===== config.mk =====
export PLATFORM = asap7
export DESIGN_NAME = burst_read_sequencer
export DESIGN_NICKNAME = d
export VERILOG_FILES = /design/src/rtl/burst_read_sequencer.sv
export SDC_FILE = /design/constraint.sdc
export NUM_CORES = 1
export LEC_CHECK = 0
export ABC_AREA = 1
export CORE_MARGIN = 2
export CORE_UTILIZATION = 55
export CORNER = BC
export CTS_BUF_LIST = BUFx2_ASAP7_75t_R
export CTS_CLUSTER_SIZE = 24
export DETAILED_ROUTE_END_ITERATION = 8
export DONT_BUFFER_PORTS = 1
export PLACE_DENSITY = 0.84
export SLEW_MARGIN = 20
export SYNTH_ARGS = -nofsm -noshare
export SYNTH_HDL_FRONTEND = slang
export SYNTH_SLANG_ARGS = --single-unit

===== constraint.sdc =====
# times in ps, capacitances in fF
create_clock -name clk -period 280 [get_ports clk]
set_clock_uncertainty 15 [all_clocks]
set_input_delay 28 -clock clk [delete_from_list [all_inputs] [get_ports clk]]
set_output_delay 28 -clock clk [all_outputs]
set_load 1 [all_outputs]

===== src/rtl/burst_read_sequencer.sv =====
// Burst read address generator for the memory port, with a small output FIFO.
// mem_addr is driven by the registered current-address counter.
`default_nettype none

module burst_read_sequencer #(
  parameter int ADDR_W = 16,
  parameter int DATA_W = 16,
  parameter int LEN_W  = 8,
  parameter int DEPTH  = 4
) (
  input  logic              clk,
  input  logic              reset,
  input  logic              start,
  input  logic [ADDR_W-1:0] base_addr,
  input  logic [LEN_W-1:0]  len,
  input  logic [3:0]        stride,
  output logic [ADDR_W-1:0] mem_addr,
  input  logic [DATA_W-1:0] mem_data,
  output logic              out_valid,
  input  logic              out_ready,
  output logic [DATA_W-1:0] out_data,
  output logic              out_last,
  output logic              busy,
  output logic              done
);

  localparam int PTR_W = (DEPTH > 1) ? $clog2(DEPTH) : 1;
  localparam int CNT_W = PTR_W + 1;

  localparam logic [1:0] S_IDLE  = 2'd0;
  localparam logic [1:0] S_RUN   = 2'd1;
  localparam logic [1:0] S_DRAIN = 2'd2;

  logic [1:0]        state_q, state_d;
  logic [ADDR_W-1:0] cur_addr_q, cur_addr_d;
  logic [LEN_W-1:0]  remaining_q, remaining_d;
  logic [3:0]        stride_q, stride_d;
  logic [CNT_W-1:0]  count_q, count_d;
  logic [PTR_W-1:0]  wr_ptr_q, rd_ptr_q;
  logic              done_q, done_d;

  logic [DATA_W-1:0] data_mem [DEPTH];
  logic              last_mem [DEPTH];

  logic issue;
  logic pop;
  logic is_final;

  // Full test uses the registered count only: a same-cycle pop never frees a slot.
  assign issue    = (state_q == S_RUN) && (count_q != CNT_W'(DEPTH));
  assign pop      = out_valid && out_ready;
  assign is_final = (remaining_q == LEN_W'(1));

  always_comb begin
    count_d = count_q;
    if (issue && !pop) begin
      count_d = count_q + CNT_W'(1);
    end else if (!issue && pop) begin
      count_d = count_q - CNT_W'(1);
    end
  end

  always_comb begin
    state_d     = state_q;
    cur_addr_d  = cur_addr_q;
    remaining_d = remaining_q;
    stride_d    = stride_q;
    done_d      = 1'b0;
    case (state_q)
      S_IDLE: begin
        if (start && (len != '0)) begin
          cur_addr_d  = base_addr;
          remaining_d = len;
          stride_d    = stride;
          state_d     = S_RUN;
        end
      end
      S_RUN: begin
        if (issue) begin
          cur_addr_d  = cur_addr_q + {{(ADDR_W-4){1'b0}}, stride_q};
          remaining_d = remaining_q - LEN_W'(1);
          if (is_final) begin
            state_d = S_DRAIN;
          end
        end
      end
      S_DRAIN: begin
        if (count_d == '0) begin
          state_d = S_IDLE;
          done_d  = 1'b1;
        end
      end
      default: state_d = S_IDLE;
    endcase
  end

  always_ff @(posedge clk or negedge reset) begin
    if (!reset) begin
      state_q     <= S_IDLE;
      cur_addr_q  <= '0;
      remaining_q <= '0;
      stride_q    <= '0;
      count_q     <= '0;
      wr_ptr_q    <= '0;
      rd_ptr_q    <= '0;
      done_q      <= 1'b0;
    end else begin
      state_q     <= state_d;
      cur_addr_q  <= cur_addr_d;
      remaining_q <= remaining_d;
      stride_q    <= stride_d;
      count_q     <= count_d;
      done_q      <= done_d;
      if (issue) begin
        wr_ptr_q <= wr_ptr_q + PTR_W'(1);
      end
      if (pop) begin
        rd_ptr_q <= rd_ptr_q + PTR_W'(1);
      end
    end
  end

  always_ff @(posedge clk) begin
    if (issue) begin
      data_mem[wr_ptr_q] <= mem_data;
      last_mem[wr_ptr_q] <= is_final;
    end
  end

  // Head outputs are forced to zero when empty so reset-time values are defined.
  assign out_valid = (count_q != '0);
  assign out_data  = out_valid ? data_mem[rd_ptr_q] : '0;
  assign out_last  = out_valid ? last_mem[rd_ptr_q] : 1'b0;
  assign mem_addr  = cur_addr_q;
  assign busy      = (state_q != S_IDLE);
  assign done      = done_q;

endmodule

`default_nettype wire


==> results of run 1 <==
stage by stage:
stage	cells	cell area [sq um]
2_1_floorplan	669	84.2
3_3_place_gp	732	84.8
3_5_place_dp	732	84.8
4_1_cts	898	97.2
5_1_grt	958	102
6_report	958	102
cell usage in the layout (no fill, tap or decap), drive strengths merged, types with 3 or more instances in the layout:
cell type and instances:
AOI21 35, DFFASRHQN 38, INV 53, XOR2 9, NAND2 42, AO21 159
OAI22 4, DFFHQN 68, NOR3 3, AND2 11, AND3 11, TIEHI 38
OA21 15, OAI21 21, BUF 234, NAND3 4, NOR2 109
flip-flops by register name, summed over array words and instances, names as in the netlist:
signal / cells
count_q: 3
data_mem: 64
done: 1
last_mem: 4
mem_addr: 16
rd_ptr_q: 2
remaining_q: 8
state_q: 2
stride_q: 4
wr_ptr_q: 2
worst paths after layout:
path | end | slack (ps) | cells past startpoint | start
min | remaining_q[0]$_DFFE_PN0P_ | 3 | 5 | len[0]
max | mem_addr[5]$_DFFE_PN0P_ | 5 | 10 | state_q[0]$_DFFE_PN0P_
max reg2reg | mem_addr[5]$_DFFE_PN0P_ | 5 | 10 | state_q[0]$_DFFE_PN0P_
min in group asynchronous | mem_addr[13]$_DFFE_PN0P_ | 9 | 4 | reset
max in group asynchronous | mem_addr[1]$_DFFE_PN0P_ | 208 | 4 | reset
min reg2reg | mem_addr[10]$_DFFE_PN0P_ | 25 | 1 | mem_addr[10]$_DFFE_PN0P_
synth_stat cells, types with 10 or more instances:
cell type	count	area share, %
NAND2x1	39	4.1
AOI21x1	35	4.9
DFFHQNx1	68	24
INVx1	42	2.2
NOR2x1	107	11
OA21x2	15	1.9
BUFx3	10	1.1
DFFASRHQNx1	38	17
AO21x1	159	17
OAI21x1	21	3.0
AND2x2	11	1.2
BUFx2	23	2.0
AND3x1	11	1.2
timing repair:
| action | CTS | global route |
|---|---|---|
| endpoints found under the hold margin | 138 | 29 |
| setup buffers | 0 | 6 |
| resized for setup | 0 | 2 |
| hold buffers | 150 | 54 |
| setup endpoints to repair | 0 | 6 |
per-layer routing:
layer	vias up	wire (microns)	share of wire (%)
M2	3462	618	32
M1	2517	-	-
M7	-	0	0
M3	472	1010	53
M4	89	196	10
M5	0	88	4.6
M6	0	0	0
power breakdown:
part | internal [W] | switching [W]
Clock | 0.0000649 | 0.000211
Sequential | 0.00106 | 0.000254
Combinational | 0.00121 | 0.00126
Total | 0.00234 | 0.00173
cells by family (layout without fill, tap and decap cells):
kind of cell / after synthesis / after routing / synth area share, %
simple gates: 185 / 185 / 20.6
flops: 106 / 106 / 41.5
xor+xnor: 10 / 10 / 1.94
other cells: 1 / 38 / 0.0530
buf+inv: 87 / 288 / 6.83
fa+ha+maj: 1 / 1 / 0.247
compound gates: 242 / 242 / 28.8
worst min-delay path, stage by stage:
cell,delay [ps]
BUFx2,11
AO21x1,14
BUFx2,12
AO21x1,13
BUFx2,12
area by class of cell:
| cell class | instances | area [sq um] |
|---|---|---|
| timing repair buffer | 225 | 16.9 |
| fill | 628 | 42.6 |
| clock buffer | 9 | 0.656 |
| multi-input combinational | 438 | 42.7 |
| tie | 38 | 1.66 |
| tap | 88 | 2.57 |
| clock inverter | 7 | 0.831 |
| inverter | 47 | 2.16 |
| sequential | 106 | 34.2 |
==> metrics.md, run 1 <==
| Metric | Value |
|---|---|
| Post-Route WL | 1910 microns |
| Status | finished clean |
| TritonCTS Buffers | 9 |
| RSZ-0062 raised after global routing | false |
| Clock buffer depth | 2 |
| Final HPWL DP | 1150 microns |
| Io pins | 84 |
| WL/cell | 2.00 microns |
| Area delta synth->final | 23.1% |
| WP buf/inv | 6 |
| ANT nets after route | 0 |
| Relative slew slack | 59.8% |
| P_leak | 53.6 nW |
| Starting Density | 57.2% |
| Die H | 16.3 microns |
| Post-Syn Area | 82.6 sq um |
| Worst setup SP type | flip-flop |
| Net count, final | 914 |
| Top FF cell, synth | DFFHQNx1 |
| Clock sink count | 106 |
| Yosys reg bits | 106 |
| Min-Delay Path Class | in2reg |
| Layout cell share with drive strength beyond 1 | 33.6% |
| DR iter-0 viols | 116 |
| M2 usage | 16.5% |
| Period utilization | 98.4% |
| Die Width | 16.3 microns |
| Total GRT Usage | 8.10% |
| M3 GRT Util | 17.5% |
| Element type at the critical path end | flip-flop |
| # setup viols final | 0 |
| Worst IR Drop VDD | 8520 uV |
| Cells after synthesis | 632 |
| Critical path class | reg2reg |
| Design Power | 0.00407 W |
| First-pass DRT Iterations | 4 |
| PortBufs | 0 |
| DR vias | 6540 |
| First-pass GRT wire length | 2830 microns |
| CP Max Fanout | 31 |
| Register area share after synthesis | 41.5% |
| CTS tree | done |
| Clock Tree Root | BUFx2 |
| Least-Margin Pin Slew | 129 ps |
| CP top delay family | buffers and inverters |
| CP peak stage delay | 49 ps |
| Synth async-reset ratio | 35.8% |
| Util after Layout | 70.5% |
| Cell row count | 44 |
| Reg clk slew, reported paths | 42 ps |
| Fmax | 3.63 GHz |
| Clk Latency, worst-skew pair | 55 ps |
| M4 Usage GRT | 2.57% |
| Req. time, crit path | 313 ps |
| Crit path DAT | 308 ps |
| GRT Max-Usage Layer | M3 |
| Final GP Congestion | 0.553 |
| Final TNS setup | 0 ps |
| Vias in the first global route | 5880 |
| Pin count of the biggest net entering global routing | 39 |
| Placement Setup Slack | 23.1 ps |
| YS warnings | 1 |
| Syn_area_per_cell | 0.131 sq um |
| Pwr/cell area | 40000 mW/mm^2 |
| Max-Cap Viols | 0 |
| Gr ovfl total | 0 |
| CP max-delay cell | DFFASRHQNx1 |
| Crit path time final | 275 ps |
| Post-synthesis cell type count | 34 |
| Via/cell ratio | 6.83 |
| CORE AREA | 144 sq um |
| Slew Limit Fails | 0 |
| Final WS setup | 4.56 ps |
| Diode count | 0 |
| H-tree depth | 3 |
| Drc violations | 0 |
| Area of the die | 264 sq um |
| Final Hold Viols | 0 |
| Crit-path cells | INVx1 -> NAND2x2 -> BUFx4 -> INVx1 -> BUFx3 -> AND3x1 -> AOI22x1 -> BUFx2 -> OAI21x1 -> BUFx2 |
| Hold WS | 3.05 ps |
(Power assumes the default switching activity.)
==> run 2, diff against run 1 <==
--- a/config.mk
+++ b/config.mk
@@ -6,6 +6,7 @@
 export NUM_CORES = 1
 export LEC_CHECK = 0
 export ABC_AREA = 1
+export CAP_MARGIN = 30
 export CORE_MARGIN = 2
 export CORE_UTILIZATION = 55
 export CORNER = BC
==> constraint.sdc (replaced) <==
# times in ps, capacitances in fF
create_clock -name clk -period 300 [get_ports clk]
set_clock_uncertainty 15 [all_clocks]
set_input_delay 30 -clock clk [delete_from_list [all_inputs] [get_ports clk]]
set_output_delay 30 -clock clk [all_outputs]
set_load 1 [all_outputs]
==> run 2 against run 1 <==
Effect of this change: critical path depth did not move; final area fell by 0.29%; sequential power fell by 7%; setup slack improved by 9.0 ps; sequential share of layout area rose by 0.097 points; cell count fell by 0.84%; hold slack improved by 1.2 ps; count of clock-buffer cells in the layout did not move; die area did not move; global-route usage fell by 0.056 points; core utilization fell by 0.20 points; via count rose by 0.34%; critical endpoint is now mem_addr[7]$_DFFE_PN0P_; largest cell class unchanged; largest power group unchanged.
==> metrics.md, run 2 (synthesis gave the netlist of run 1 again) <==
| Metric | Value |
|---|---|
| Drc violations | 0 |
| Element type at the critical path end | flip-flop |
| Seq. cell area | 34.2 sq um |
| Max-Cap Viols | 0 |
| H-tree depth | 3 |
| Total GRT Usage | 8.05% |
| Area of the die | 264 sq um |
| Slew Limit Fails | 0 |
| Post-CTS sizing | 0 |
| Clock sink count | 106 |
| Die Width | 16.3 microns |
| DR iter-0 viols | 142 |
| Final Hold Viols | 0 |
| CORE AREA | 144 sq um |
| Worst IR Drop VDD | 8370 uV |
| CP Max Fanout | 4 |
| Crit path time final | 286 ps |
| Relative slew slack | 59.6% |
| Period utilization | 95.5% |
| Via/cell ratio | 6.91 |
| Net count, final | 906 |
| Clock Tree Root | BUFx2 |
| Vias in the first global route | 5874 |
| Pin count of the biggest net entering global routing | 39 |
| ANT nets after route | 0 |
| Most frequent cells in the layout | 209 x BUFx2, 159 x AO21x1, 107 x NOR2x1 |
| Io pins | 84 |
| Critical path class | reg2reg |
| PortBufs | 0 |
| Least-Margin Pin Slew | 129 ps |
| Hold WS | 4.21 ps |
| Most flops, register | data_mem |
| WL/cell | 1.97 microns |
| Post-Route WL | 1870 microns |
| Crit path DAT | 314 ps |
| Multi-input gate area | 42.7 sq um |
| Worst setup SP type | flip-flop |
| Clock buffer depth | 2 |
| # fillers | 621 |
| Area delta synth->final | 22.8% |
| Fmax | 3.49 GHz |
| CTS tree | done |
| Pwr/cell area | 37400 mW/mm^2 |
| Layout cell share with drive strength beyond 1 | 32.9% |
| First-pass GRT wire length | 2810 microns |
| # setup viols final | 0 |
| Gr ovfl total | 0 |
| DR vias | 6562 |
| Clk Latency, worst-skew pair | 54 ps |
| P_leak | 53.1 nW |
| Cell row count | 44 |
| Reg clk slew, reported paths | 41 ps |
| Die H | 16.3 microns |
| Min-Delay Path Class | in2reg |
| Final GP Congestion | 0.557 |
| First-pass DRT Iterations | 4 |
| Diode count | 0 |
| Starting Density | 57.2% |
| Final HPWL DP | 1140 microns |
| TritonCTS Buffers | 9 |
| Req. time, crit path | 327 ps |
| Most common cell after layout, fill and taps aside | BUFx2 |
| Number of flip-flops in the largest register | 64 |
| RSZ-0062 raised after global routing | false |
| Final TNS setup | 0 ps |
| Status | finished clean |
## run 2: worst max-delay path, stage by stage, from the launching register on
cell	delay [ps]
DFFASRHQNx1	60
NOR2x1	24
FAx1	30
AOI21x1	13
OAI21x1	21
NOR3x1	29
NOR2x1	22
AOI211x1	13
BUFx2	21
NOR2x1	8
BUFx2	13
## run 2: power by group
part	switching [W]	total, W	internal, W	leakage, nW
clock network	0.000203	0.000267	0.0000642	0.988
registers	0.000237	0.00123	0.000994	15.2
logic	0.00117	0.00229	0.00112	36.9
total	0.00161	0.00379	0.00218	53.1
## run 2: path summary, 6_finish.rpt
path | slack [ps] | from | to | cells past startpoint
hold / removal | 4 | start | state_q[0]$_DFFE_PN0P_ | 5
setup reg to reg | 14 | stride_q[0]$_DFFE_PN0P_ | mem_addr[7]$_DFFE_PN0P_ | 10
max in group asynchronous | 223 | reset | wr_ptr_q[0]$_DFFE_PN0P_ | 4
setup / recovery | 14 | stride_q[0]$_DFFE_PN0P_ | mem_addr[7]$_DFFE_PN0P_ | 10
min in group asynchronous | 13 | reset | mem_addr[13]$_DFFE_PN0P_ | 4
hold reg to reg | 36 | remaining_q[3]$_DFFE_PN0P_ | remaining_q[3]$_DFFE_PN0P_ | 1
## run 2: cell type report
| cell class | count | share of cell area (%) |
|---|---|---|
| clock inverters | 7 | 1.27 |
| inverters | 47 | 2.13 |
| flip-flops and latches | 106 | 33.8 |
| clock buffers | 9 | 0.647 |
| repair buffers | 217 | 16.0 |
| tie cells | 38 | 1.64 |
| well taps | 88 | 2.53 |
| multi-input cells | 438 | 42.1 |
## run 2: per-layer routing
metal	wire length [microns]	up-vias	track usage, %
M2	614	3480	16.9
M5	105	2	3.35
M3	951	484	16.7
M6	1	2	0
M1	-	2501	-
M7	2	-	0
M4	192	93	2.17
## run 2: through the flow
step / setup slack, ps / cells / utilization, % / total power, W / instance area (sq um)
after detailed placement: 41.0 / 729 / 58.5 / 0.00315 / 84.4
after global routing: 2.26 / 950 / 70.3 / 0.00391 / 101
after CTS: 11.1 / 895 / 67.4 / 0.00366 / 97.3
after floorplan: 74.6 / 669 / - / 0.00301 / 84.2
after global placement: 45.8 / 729 / 58.5 / 0.00311 / 84.4
final: 13.6 / 950 / 70.3 / 0.00379 / 101
## run 2: what timing repair did
action / 4_1_cts / 5_1_grt
setup endpoints to repair: 0 / 1
setup buffers: 0 / 5
hold buffers: 150 / 50
hold endpoints to repair: 137 / 32
==> run 3, diff against run 2 <==
--- a/config.mk
+++ b/config.mk
@@ -7,14 +7,13 @@
 export LEC_CHECK = 0
 export ABC_AREA = 1
 export CAP_MARGIN = 30
-export CORE_MARGIN = 2
-export CORE_UTILIZATION = 55
+export CORE_UTILIZATION = 60
 export CORNER = BC
 export CTS_BUF_LIST = BUFx2_ASAP7_75t_R
 export CTS_CLUSTER_SIZE = 24
 export DETAILED_ROUTE_END_ITERATION = 8
 export DONT_BUFFER_PORTS = 1
-export PLACE_DENSITY = 0.84
+export PLACE_DENSITY = 0.89
 export SLEW_MARGIN = 20
 export SYNTH_ARGS = -nofsm -noshare
 export SYNTH_HDL_FRONTEND = slang
==> run 3 against run 2 <==
Effect of this change: flip-flop and latch count is the same; critical path depth is 5 lower; combinational power about the same; hold slack got worse by 2.0 ps; final area fell by 1.2%; sequential power barely moved; register-to-register slack improved by 16 ps; critical endpoint is now out_data[10]; highest routed layer is now M5.
==> metrics.md, run 3 (synthesis gave the netlist of run 1 again) <==
| Metric | Value |
|---|---|
| # hold bufs at CTS | 151 |
| Area of the die | 189 sq um |
| Slew Limit Fails | 0 |
| PortBufs | 0 |
| Critical path class | reg2out |
| First-pass DRT Iterations | 4 |
| Drc violations | 0 |
| # setup viols final | 0 |
| H-tree depth | 3 |
| Multi-input gate area | 42.7 sq um |
| CTS tree | done |
| Period utilization | 94.8% |
| Min-Delay Path Class | in2reg |
| Worst setup SP type | flip-flop |
| Most frequent cells in the layout | 211 x BUFx2, 159 x AO21x1, 107 x NOR2x1 |
| Inst Count DP | 726 |
| Net count, final | 900 |
| Crit path time final | 284 ps |
| Max-Cap Viols | 0 |
| Element type at the critical path end | output port |
| Die Width | 13.7 microns |
| TritonCTS Buffers | 9 |
| Final GP Congestion | 0.564 |
| RSZ-0062 raised after global routing | false |
| First-pass GRT wire length | 2740 microns |
| Seq. cell area | 34.2 sq um |
| Die H | 13.7 microns |
| Io pins | 84 |
| Total setup buffers inserted after CTS | 0 |
| Final Hold Viols | 0 |
| Most common cell after layout, fill and taps aside | BUFx2 |
| Worst IR Drop VDD | 13200 uV |
| Starting Density | 61.0% |
| Clk Latency, worst-skew pair | 53 ps |
| Design Power | 0.00374 W |
| Final HPWL DP | 1030 microns |
| Area delta synth->final | 21.3% |
| Clock Tree Root | BUFx2 |
| Least-Margin Pin Slew | 137 ps |
| DR iter-0 viols | 162 |
| DR vias | 6516 |
| Clock sink count | 106 |
| CP Max Fanout | 19 |
| Status | finished clean |
| Via/cell ratio | 6.92 |
| Cell row count | 43 |
| Number of flip-flops in the largest register | 64 |
| Diode count | 0 |
| # fillers | 539 |
| ANT nets after route | 0 |
| Most flops, register | data_mem |
| Req. time, crit path | 255 ps |
| Final TNS setup | 0 ps |
| Total GRT Usage | 10.9% |
| Util after Layout | 74.0% |
| Post-Route WL | 1780 microns |
| CORE AREA | 135 sq um |
| Pin count of the biggest net entering global routing | 39 |
| Crit path DAT | 239 ps |
| P_leak | 52.5 nW |
| Layout cell share with drive strength beyond 1 | 32.5% |
| Post-CTS sizing | 0 |
| Vias in the first global route | 6011 |
| Relative slew slack | 57.2% |
| Final std cells w/o fill | 942 |
| Fmax | 3.52 GHz |
| Gr ovfl total | 0 |
| Pwr/cell area | 37400 mW/mm^2 |
| Reg clk slew, reported paths | 36 ps |
| Clock buffer depth | 2 |
| WL/cell | 1.89 microns |
run 3: cell types whose count changed in the layout (fill, tap and decap cells not counted), sizes merged:
cell     before  now
BUF         226  222
CKINVDC       3    0
INV          51   52
run 3: worst paths after layout:
kind | to | depth (start not counted) | from | slack (ps)
max | out_data[10] | 5 | rd_ptr_q[0]$_DFFE_PN0P_ | 16
min | count_q[2]$_DFF_PN0_ | 6 | out_ready | 2
max reg2reg | mem_addr[7]$_DFFE_PN0P_ | 10 | stride_q[0]$_DFFE_PN0P_ | 29
min reg2reg | remaining_q[3]$_DFFE_PN0P_ | 1 | remaining_q[3]$_DFFE_PN0P_ | 36
max in group asynchronous | count_q[1]$_DFF_PN0_ | 4 | reset | 222
min in group asynchronous | mem_addr[14]$_DFFE_PN0P_ | 4 | reset | 10
run 3: metal layers:
| metal | vias to the layer above | part of all wire, % | track usage [%] | routed length, microns |
|---|---|---|---|---|
| M7 | - | 0 | 0 | 0 |
| M6 | 0 | 0 | 0 | 0 |
| M5 | 0 | 3.9 | 4.02 | 70 |
| M4 | 84 | 11 | 3.08 | 199 |
| M3 | 468 | 54 | 23.1 | 953 |
| M2 | 3475 | 31 | 22.8 | 558 |
| M1 | 2489 | - | - | - |
run 3: report_power, final:
group	internal [W]	switching, W
Combinational	0.00110	0.00116
Sequential	0.000994	0.000238
Clock	0.0000638	0.000189
Total	0.00216	0.00159
run 3: worst max-delay path, stage by stage (launching register included):
cell	delay [ps]
DFFASRHQNx1	45
BUFx3	26
INVx1	54
AO21x1	28
AO21x1	18
AOI21x1	11
run 3: cell type report:
cell class / instances / share of cell area (%)
clock buffers: 11 / 0.801
clock inverters: 5 / 0.480
inverters: 47 / 2.15
multi-input cells: 438 / 42.6
flip-flops and latches: 106 / 34.2
well taps: 86 / 2.50
tie cells: 38 / 1.66
repair buffers: 211 / 15.6
run 3: per-stage QoR:
stage	worst slack [ps]	cell area (sq um)	hold slack, ps
2_1_floorplan	74.6	84.2	-1.90
5_1_grt	4.19	100	0.242
6_report	15.6	100	2.24
4_1_cts	16.7	96.6	-26.7
3_5_place_dp	52.3	84.3	-1.21
3_3_place_gp	58.4	84.3	-1.14
